[config.mk]
export PLATFORM = asap7
export DESIGN_NAME = decode_issue_stage
export DESIGN_NICKNAME = d
export VERILOG_FILES = /design/src/rtl/decode_issue_stage.sv
export SDC_FILE = /design/constraint.sdc
export NUM_CORES = 2
export LEC_CHECK = 0
export BUFFER_PORTS_ARGS = -buffer_cell BUFx2_ASAP7_75t_R
export CAP_MARGIN = 20
export CORE_MARGIN = 1
export CORE_UTILIZATION = 32
export CORNER = TC
export CTS_BUF_LIST = BUFx2_ASAP7_75t_R
export DETAILED_ROUTE_END_ITERATION = 6
export SYNTH_ARGS = -nofsm -noshare
export SYNTH_HDL_FRONTEND = slang
export SYNTH_SLANG_ARGS = --single-unit
[constraint.sdc]
# times in ps, capacitances in fF
create_clock -name clock -period 1194 [get_ports clock]
set_input_delay 238.8 -clock clock [delete_from_list [all_inputs] [get_ports clock]]
set_output_delay 238.8 -clock clock [all_outputs]
set_load 2 [all_outputs]
[src/rtl/decode_issue_stage.sv]
`default_nettype none
// ============================================================================
// Module  : decode_issue_stage
// Brief   : In-order dual-issue decode stage with a per-register scoreboard.
//           Optional macro FORWARDING_EN: bypass from the last pipe stage.
// Rev     : 1.0  initial release
// ============================================================================
// Instruction bit k in big-endian numbering lives at [31-k]: opcode inst[0:10]
// is [31:21], rb [20:14], ra [13:7], rt [6:0].
module decode_issue_stage #(
  parameter int LAT_EVEN = 6,
  parameter int LAT_ODD  = 4,
  parameter int NUM_REGS = 128
) (
  input  logic        clock,
  input  logic        reset,
  input  logic        flush,
  input  logic [31:0] first_inst,
  input  logic [31:0] second_inst,
  output logic        stall,
  output logic [31:0] even_inst,
  output logic        even_valid,
  output logic [31:0] odd_inst,
  output logic        odd_valid,
  output logic        halted
);

  localparam int LAT_MAX = (LAT_EVEN > LAT_ODD) ? LAT_EVEN : LAT_ODD;
  localparam int CW      = (LAT_MAX > 1) ? $clog2(LAT_MAX) : 1;
  localparam logic [CW-1:0] SET_EVEN = CW'(LAT_EVEN - 1);
  localparam logic [CW-1:0] SET_ODD  = CW'(LAT_ODD - 1);

  typedef enum logic [1:0] {
    FRESH       = 2'd0,
    SECOND_ONLY = 2'd1,
    HALT        = 2'd2
  } state_t;

  state_t              r_state;
  logic [CW-1:0]       r_sb [NUM_REGS];
  logic [NUM_REGS-1:0] w_busy;

  generate
    for (genvar gi = 0; gi < NUM_REGS; gi++) begin : g_busy
`ifdef FORWARDING_EN
      assign w_busy[gi] = (r_sb[gi] > CW'(1));
`else
      assign w_busy[gi] = (r_sb[gi] != '0);
`endif
    end
  endgenerate

  logic       w_f_stop, w_f_nop, w_f_real, w_f_odd;
  logic       w_s_stop, w_s_nop, w_s_real, w_s_odd;
  logic [6:0] w_f_rt, w_f_ra, w_f_rb, w_s_rt, w_s_ra, w_s_rb;
  logic       w_f_sbhaz, w_s_sbhaz, w_s_raw, w_s_struct;

  assign w_f_stop = (first_inst[31:21] == 11'b00000000000);
  assign w_f_nop  = (first_inst[31:21] == 11'b00000000001) || (first_inst[31:21] == 11'b01000000001);
  assign w_f_real = !w_f_stop && !w_f_nop;
  assign w_f_odd  = (first_inst[31:28] == 4'b0011);
  assign w_s_stop = (second_inst[31:21] == 11'b00000000000);
  assign w_s_nop  = (second_inst[31:21] == 11'b00000000001) || (second_inst[31:21] == 11'b01000000001);
  assign w_s_real = !w_s_stop && !w_s_nop;
  assign w_s_odd  = (second_inst[31:28] == 4'b0011);

  assign w_f_rt = first_inst[6:0];
  assign w_f_ra = first_inst[13:7];
  assign w_f_rb = first_inst[20:14];
  assign w_s_rt = second_inst[6:0];
  assign w_s_ra = second_inst[13:7];
  assign w_s_rb = second_inst[20:14];

  // Stop and no-ops carry no operands, so they never see a register hazard.
  assign w_f_sbhaz  = w_f_real && (w_busy[w_f_rt] || w_busy[w_f_ra] || w_busy[w_f_rb]);
  assign w_s_sbhaz  = w_s_real && (w_busy[w_s_rt] || w_busy[w_s_ra] || w_busy[w_s_rb]);
  assign w_s_raw    = w_f_real && w_s_real &&
                      ((w_s_rt == w_f_rt) || (w_s_ra == w_f_rt) || (w_s_rb == w_f_rt));
  assign w_s_struct = w_f_real && w_s_real && (w_f_odd == w_s_odd);

  logic w_iss_first, w_iss_second;

  always_comb begin
    w_iss_first  = 1'b0;
    w_iss_second = 1'b0;
    stall        = 1'b0;
    if (!reset) begin
      case (r_state)
        HALT: stall = 1'b1;
        SECOND_ONLY: begin
          if (!flush) begin
            w_iss_second = !w_s_sbhaz;
            stall        = !w_iss_second;
          end
        end
        default: begin
          if (!flush) begin
            w_iss_first  = !w_f_sbhaz;
            w_iss_second = w_iss_first && !w_f_stop && !w_s_sbhaz && !w_s_raw && !w_s_struct;
            stall        = !w_iss_second;
          end
        end
      endcase
    end
  end

  logic          w_f_even_go, w_f_odd_go, w_s_even_go, w_s_odd_go, w_halt_go;
  logic          w_f_set, w_s_set;
  logic [CW-1:0] w_f_lat, w_s_lat;

  assign w_f_even_go = w_iss_first  && w_f_real && !w_f_odd;
  assign w_f_odd_go  = w_iss_first  && w_f_real &&  w_f_odd;
  assign w_s_even_go = w_iss_second && w_s_real && !w_s_odd;
  assign w_s_odd_go  = w_iss_second && w_s_real &&  w_s_odd;
  assign w_halt_go   = (w_iss_first && w_f_stop) || (w_iss_second && w_s_stop);
  assign w_f_set     = w_iss_first  && w_f_real;
  assign w_s_set     = w_iss_second && w_s_real;
  assign w_f_lat     = w_f_odd ? SET_ODD : SET_EVEN;
  assign w_s_lat     = w_s_odd ? SET_ODD : SET_EVEN;

  always_ff @(posedge clock) begin
    if (reset) begin
      r_state    <= FRESH;
      even_inst  <= '0;
      even_valid <= 1'b0;
      odd_inst   <= '0;
      odd_valid  <= 1'b0;
      halted     <= 1'b0;
      for (int i = 0; i < NUM_REGS; i++) r_sb[i] <= '0;
    end else begin
      even_valid <= w_f_even_go || w_s_even_go;
      odd_valid  <= w_f_odd_go  || w_s_odd_go;
      if (w_f_even_go)      even_inst <= first_inst;
      else if (w_s_even_go) even_inst <= second_inst;
      if (w_f_odd_go)       odd_inst  <= first_inst;
      else if (w_s_odd_go)  odd_inst  <= second_inst;

      if (w_halt_go) begin
        r_state <= HALT;
        halted  <= 1'b1;
      end else if (r_state != HALT) begin
        if (flush)                                              r_state <= FRESH;
        else if (r_state == SECOND_ONLY && w_iss_second)        r_state <= FRESH;
        else if (r_state == FRESH && w_iss_first && !w_iss_second) r_state <= SECOND_ONLY;
      end

      // A pair never issues two writers of the same rt, so the order here is moot.
      for (int i = 0; i < NUM_REGS; i++) begin
        if (w_f_set && (w_f_rt == 7'(i)))      r_sb[i] <= w_f_lat;
        else if (w_s_set && (w_s_rt == 7'(i))) r_sb[i] <= w_s_lat;
        else if (r_sb[i] != '0)                r_sb[i] <= r_sb[i] - CW'(1);
      end
    end
  end

endmodule
`default_nettype wire
**Yosys cells after proc, flatten, opt, wreduce, memory -nomap -nowiden**

Memories as Yosys holds them, arrays and structs flattened.
Index checks and enable logic that the tools add are counted.

- Input port bits: 67
- Output and inout bits: 68
- Memory bits (writable): 384
- Memories: 1
- Bits in registers: 69
- Word-level logic and storage cells: 3192

- $lt $le $gt $ge: 6
- Muxes and demuxes: 1956
- Add/subtract/negate cells: 128
- Equal/unequal tests: 267
- Reduce and logical (&&, ||, !) cells: 443
- Bitwise logic cells: 384

Memories:

| name | words | width | read ports | clocked after Yosys merged registers in | wr ports | RTL line | text |
|---|---|---|---|---|---|---|---|
| r_sb | 128 | 3 | 128 | 0 | 128 | 40 | `logic [CW-1:0] r_sb [NUM_REGS];` |

Operators with widths:

| operator | count |
|---|---|
| $mux 1 | 1553 |
| $mux 3 | 386 |
| $eq 7x7->1 const B | 128 |
| $eq 7x6->1 const B | 64 |
| $reduce_bool 3->1 | 129 |
| $or 1x1->1 | 384 |
| $sub 3x1->3 const B | 128 |
| $logic_and 1x1->1 | 278 |
| $eq 7x5->1 const B | 32 |
| $mux 32 | 4 |
| $eq 7x4->1 const B | 16 |
| $eq 7x3->1 const B | 8 |
| $lt 7x8->1 const B | 6 |
| $bmux 1 s7 | 6 |
| $eq 7x2->1 const B | 4 |
| $eq 11x1->1 const B | 2 |
| $eq 11x10->1 const B | 2 |
| $logic_not 11->1 | 2 |
| $eq 7x7->1 | 3 |
| $eq 7x1->1 const B | 2 |
| $logic_not 7->1 | 2 |
| $logic_not 1->1 | 12 |
| $logic_or 1x1->1 | 11 |
| $mux 2 | 5 |
| other kinds (11) | 17 |

**Depth between registers and ports, before layout**

- Depth after elaboration: 22
- Gate-level depth with buffers: 18
- Gate-level depth less buffers: 12

**Least setup slack after synthesis**

Ideal clock, no wire load.

- Kind: input port to output port
- Start: input port second_inst[0]
- End: output port stall
- Cell stages on the path: 13
- Path slack: 368.9 ps
- Arrival: 586.3 ps
- Buffers on the path: 3
- Required time: 955.2 ps
- Cell sequence: BUFx3 INVx1 AND3x1 BUFx2 AO32x1 OR5x1 OAI21x1 AND4x1 OAI21x1 AO31x2 BUFx2 OA22x2 AOI21x1

- Longest elaborated chain between the ends: 13
- Elaborated cells between the ends (all ways): 19
- Classes of those cells: eq/ne: 1; mux: 6; reduce/logical: 12

Ends and longest elaborated chain:

| item | RTL line | text |
|---|---|---|
| start: declaration | 19 | `input logic [31:0] second_inst,` |
| $bmux 1 s7 | 76 | `assign w_s_sbhaz = w_s_real && (w_busy[w_s_rt] \|\| w_busy[w_s_ra] \|\| w_busy[w_s_rb]);` |
| $mux 1 (implied by the code) | 76 |  |
| $logic_or 1x1->1 (2 in series) | 76 |  |
| $logic_and 1x1->1 | 76 |  |
| $logic_not 1->1 | 99 | `w_iss_second = w_iss_first && !w_f_stop && !w_s_sbhaz && !w_s_raw && !w_s_struct;` |
| $logic_and 1x1->1 (3 in series) | 99 |  |
| $logic_not 1->1 | 100 | `stall = !w_iss_second;` |
| $mux 1 | 97 | `if (!flush) begin` |
| $pmux 1 s2 * | 88 | `case (r_state)` |
| $mux 1 * | 87 | `if (!reset) begin` |
| end: declaration | 20 | `output logic stall,` |

Every way passes the cells marked *; elsewhere a longest branch is shown, timed or not. The select of a mux whose other input is x is not followed.

**Worst setup path after layout**

- Start: input port first_inst[1]
- End: output port stall

- Longest elaborated chain between the ends: 14
- Elaborated cells between the ends (all ways): 21
- Classes of those cells: eq/ne: 3; mux: 5; reduce/logical: 13

Ends and longest elaborated chain:

| item | RTL line | text |
|---|---|---|
| start: declaration | 18 | `input logic [31:0] first_inst,` |
| $bmux 1 s7 | 75 | `assign w_f_sbhaz = w_f_real && (w_busy[w_f_rt] \|\| w_busy[w_f_ra] \|\| w_busy[w_f_rb]);` |
| $mux 1 (implied by the code) | 75 |  |
| $logic_or 1x1->1 (2 in series) | 75 |  |
| $logic_and 1x1->1 | 75 |  |
| $logic_not 1->1 | 98 | `w_iss_first = !w_f_sbhaz;` |
| $logic_and 1x1->1 (2 in series) | 99 |  |
| $logic_and 1x1->1 * (2 in series) | 99 |  |
| $logic_not 1->1 * | 100 |  |
| $mux 1 * | 97 |  |
| $pmux 1 s2 * | 88 |  |
| $mux 1 * | 87 |  |

Marks and branches as above.

==> metrics.md <==
| Metric | Value |
|---|---|
| Root buf cell | `BUFx2` |
| DP Area | `534 sq um` |
| Total power | `0.00236 W` |
| CTS tree | `done` |
| Failing checks | `slew limit` |
| Critical path type | `in2out` |
| Setup TNS | `0 ps` |
| Number of max-cap violations | `0` |
| Seq/Total Area, Yosys | `24.6%` |
| Outcome | `finished, violations left` |
| Final hold violation count | `0` |
| Synth warn | `1` |
| Sink Count | `453` |
| P_int | `0.00136 W` |
| Synthesis-to-layout area growth | `1.53%` |
| Sw Pwr | `0.000995 W` |
| Clk slew on worst S/H paths | `26 ps` |
| M4 Routed Length | `3580 microns` |
| CP max stage cell | `NOR2x1` |
| Placed cells | `4701` |
| Ant. Diodes | `0` |
| Unrepaired setup endpoints after global routing | `no` |
| Number of setup violations in the final report | `0` |
| Drt wl/cell | `4.30 microns` |
| Number of DRC markers in iteration 0 | `1399` |
| Synth Net Count | `4584` |
| DR WL M3 | `9190 microns` |
| I/O Buffers | `134` |
| Async S/R FF share, synth | `0%` |
| Clock Latency Late Sink | `138 ps` |
| Post-Syn Area | `537 sq um` |
| First-pass GRT wire length | `28100 microns` |
| Share of cells above drive strength 1 | `32.6%` |
| Vias per Instance | `10.2` |
| CTS Buf Count | `86` |
| CP Max Fanout | `24` |
| Average cell area after synthesis | `0.119 sq um` |
| Syn Inst Count | `4517` |
| Remaining DRCs | `0` |
| Die Width | `43.0 microns` |
| Final cell count without fillers | `4856` |
| Worst Max-Slew Pin Slew | `386 ps` |
| Starting Density | `32.2%` |
| Worst relative slew slack | `-20.5%` |
| CTS hold repair buffers | `0` |
| Worst Setup End Kind | `primary output` |
| H-tree levels | `3` |
| Relative contribution of sequential cells to total power | `34.4%` |
| Pin count of the biggest net entering global routing | `116` |
| Clock network power share | `12.5%` |
| HPWL Detailed | `14500 microns` |
| GRT Overall Usage | `12.9%` |
| Die height | `43.0 microns` |
| Kind of start point of the critical path | `input pin` |
| Clock skew | `15.1 ps` |
| PD cells | `4320 nW/um^2` |
| Die area | `1850 sq um` |
| Cell family with most CP delay | `simple AND/OR/NAND/NOR gates` |
| Combinational share of power | `53.0%` |
| Crit path buf inv count | `2` |
| Core Util, Final | `32.7%` |
| Crit path cell chain | `BUFx2 -> NOR2x1 -> AND3x1 -> AO32x1 -> OR4x1 -> OA211x2 -> OR5x1 -> OAI21x1 -> OR4x2 -> NAND2x1 -> AO221x1 -> AOI21x1 -> BUFx2` |
| Layout Nets | `4478` |
| Cell Rows | `151` |
| P_leak | `474 nW` |
| Unique masters post-synth | `50` |
| Switching Fraction | `42.2%` |
| Global route overflow | `0` |
| Yosys reg bits | `453` |
| WL M2 | `6830 microns` |
| Final ANT Viol Nets | `0` |
| Tmin final | `1066 ps` |
| Wirelength, routed | `20900 microns` |
| Cell area after layout | `545 sq um` |
| Max IR drop VDD | `0.00114 V` |
| I/O pin count | `135` |
| Min-delay worst type | `reg2reg` |
| Critical path arrival | `827 ps` |
| Placer Congestion | `0.690` |
| Drt pass-1 iters | `6` |
| Max Fclk | `0.938 GHz` |
| Vias after detailed routing | `49600` |
| Setup repair bufs after CTS | `0` |
| Core footprint | `1670 sq um` |
| CTS-repair resized insts | `0` |
| Main synth FF type | `DFFHQNx1` |
| CP dominant cell by count | `BUFx2` |
| Vias in the first global route | `40400` |
| Final slew viol count | `74` |
| WP data required | `955 ps` |
| CP peak stage delay | `113 ps` |
| Final period utilization | `89.2%` |
| Buffer levels on the longest clock path | `3` |
## cells by family after synthesis
family | count (synthesis) | share of synthesized area [%]
flops | 453 | 24.6
buf+inv | 651 | 7.69
xor+xnor | 151 | 4.51
simple gates | 1690 | 28.7
compound gates | 1571 | 34.5
fa+ha+maj | 1 | 0.0244
## path summary, 6_finish.rpt
kind                             startpoint                          to  slack, ps  depth (start not counted)
setup / recovery              first_inst[1]                       stall        128                         13
hold / removal    odd_inst[20]$_SDFFE_PP0P_   odd_inst[20]$_SDFFE_PP0P_         51                          1
hold reg to reg   odd_inst[20]$_SDFFE_PP0P_   odd_inst[20]$_SDFFE_PP0P_         51                          1
setup reg to reg  r_sb[1][63]$_SDFFCE_PP0P_  r_sb[0][191]$_SDFFCE_PN0P_        434                         13
## through the flow
step	hold slack [ps]	worst slack [ps]
2_1_floorplan	50.2	369
3_3_place_gp	51.4	165
3_5_place_dp	51.8	162
4_1_cts	51.4	162
5_1_grt	52.5	138
6_report	51.1	128
## sequential cells by signal, summed over array words and instances, names as in the netlist
signal,cells
even_valid,1
even_inst,32
r_state,2
odd_inst,32
odd_valid,1
halted,1
r_sb,384
## power groups by stage
stage,Combinational (W),Clock (W),Sequential (W)
floorplan,0.00104,0,0.000809
global placement,0.00121,0,0.000829
detailed placement,0.00121,0,0.000831
CTS,0.00121,0.000297,0.000810
global route,0.00127,0.000316,0.000821
finish,0.00125,0.000295,0.000812
## cell usage after synthesis (38+ instances only)
cell type | instances | area (sq um)
AOI211x1 | 131 | 22.9
XOR2x2 | 99 | 15.9
NAND2x1 | 196 | 17.1
OR3x1 | 225 | 19.7
OR2x2 | 119 | 10.4
AND3x1 | 328 | 28.7
AO22x1 | 71 | 9.32
DFFHQNx1 | 453 | 132
OA31x2 | 38 | 8.31
OA33x2 | 42 | 6.12
AO21x1 | 407 | 35.6
AND4x1 | 192 | 19.6
AOI21x1 | 110 | 12.8
INVx1 | 257 | 11.2
AO32x1 | 117 | 13.6
XNOR2x2 | 52 | 8.34
BUFx3 | 41 | 3.59
AND2x2 | 251 | 22.0
OAI21x1 | 90 | 10.5
OR4x1 | 77 | 7.86
BUFx2 | 338 | 24.6
OA21x2 | 298 | 30.4
NOR2x1 | 250 | 21.9
OA211x2 | 146 | 17.0
## cell usage in the layout (no fill, tap or decap), types with 6 or more instances in the layout
cell,instances
AND2x2,251
AND3x1,328
AND4x1,192
AND5x1,15
AO21x1,407
AO221x1,33
AO22x1,71
AO31x2,6
AO32x1,117
AOI211x1,131
AOI21x1,110
AOI22x1,34
BUFx2,267
BUFx3,50
BUFx6f,9
DFFHQNx1,453
INVx1,255
INVx2,26
NAND2x1,196
NAND3x1,14
NOR2x1,250
OA211x2,146
OA21x2,298
OA22x2,25
OA31x2,38
OA33x2,42
OAI21x1,90
OR2x2,119
OR3x1,225
OR4x1,77
OR5x1,11
XNOR2x2,52
XOR2x2,99
## routing by layer
| layer | GRT usage, % | vias to the layer above | part of all wire, % |
|---|---|---|---|
| M1 | - | 16400 | - |
| M7 | 0.167 | - | 0.15 |
| M3 | 24.0 | 5266 | 44 |
| M6 | 0.379 | 6 | 0.67 |
| M4 | 6.53 | 914 | 17 |
| M2 | 28.0 | 26900 | 33 |
| M5 | 4.46 | 99 | 5.4 |
## layout make-up
type	instances	area [sq um]
multi-input cells	3413	364
clock buffers	134	9.77
inverters	263	11.7
repair buffers	194	15.8
clock inverters	21	1.24
fillers	7813	1120
well taps	378	11.0
flip-flops and latches	453	132
Note: power is estimated with default switching activity, not from simulation.
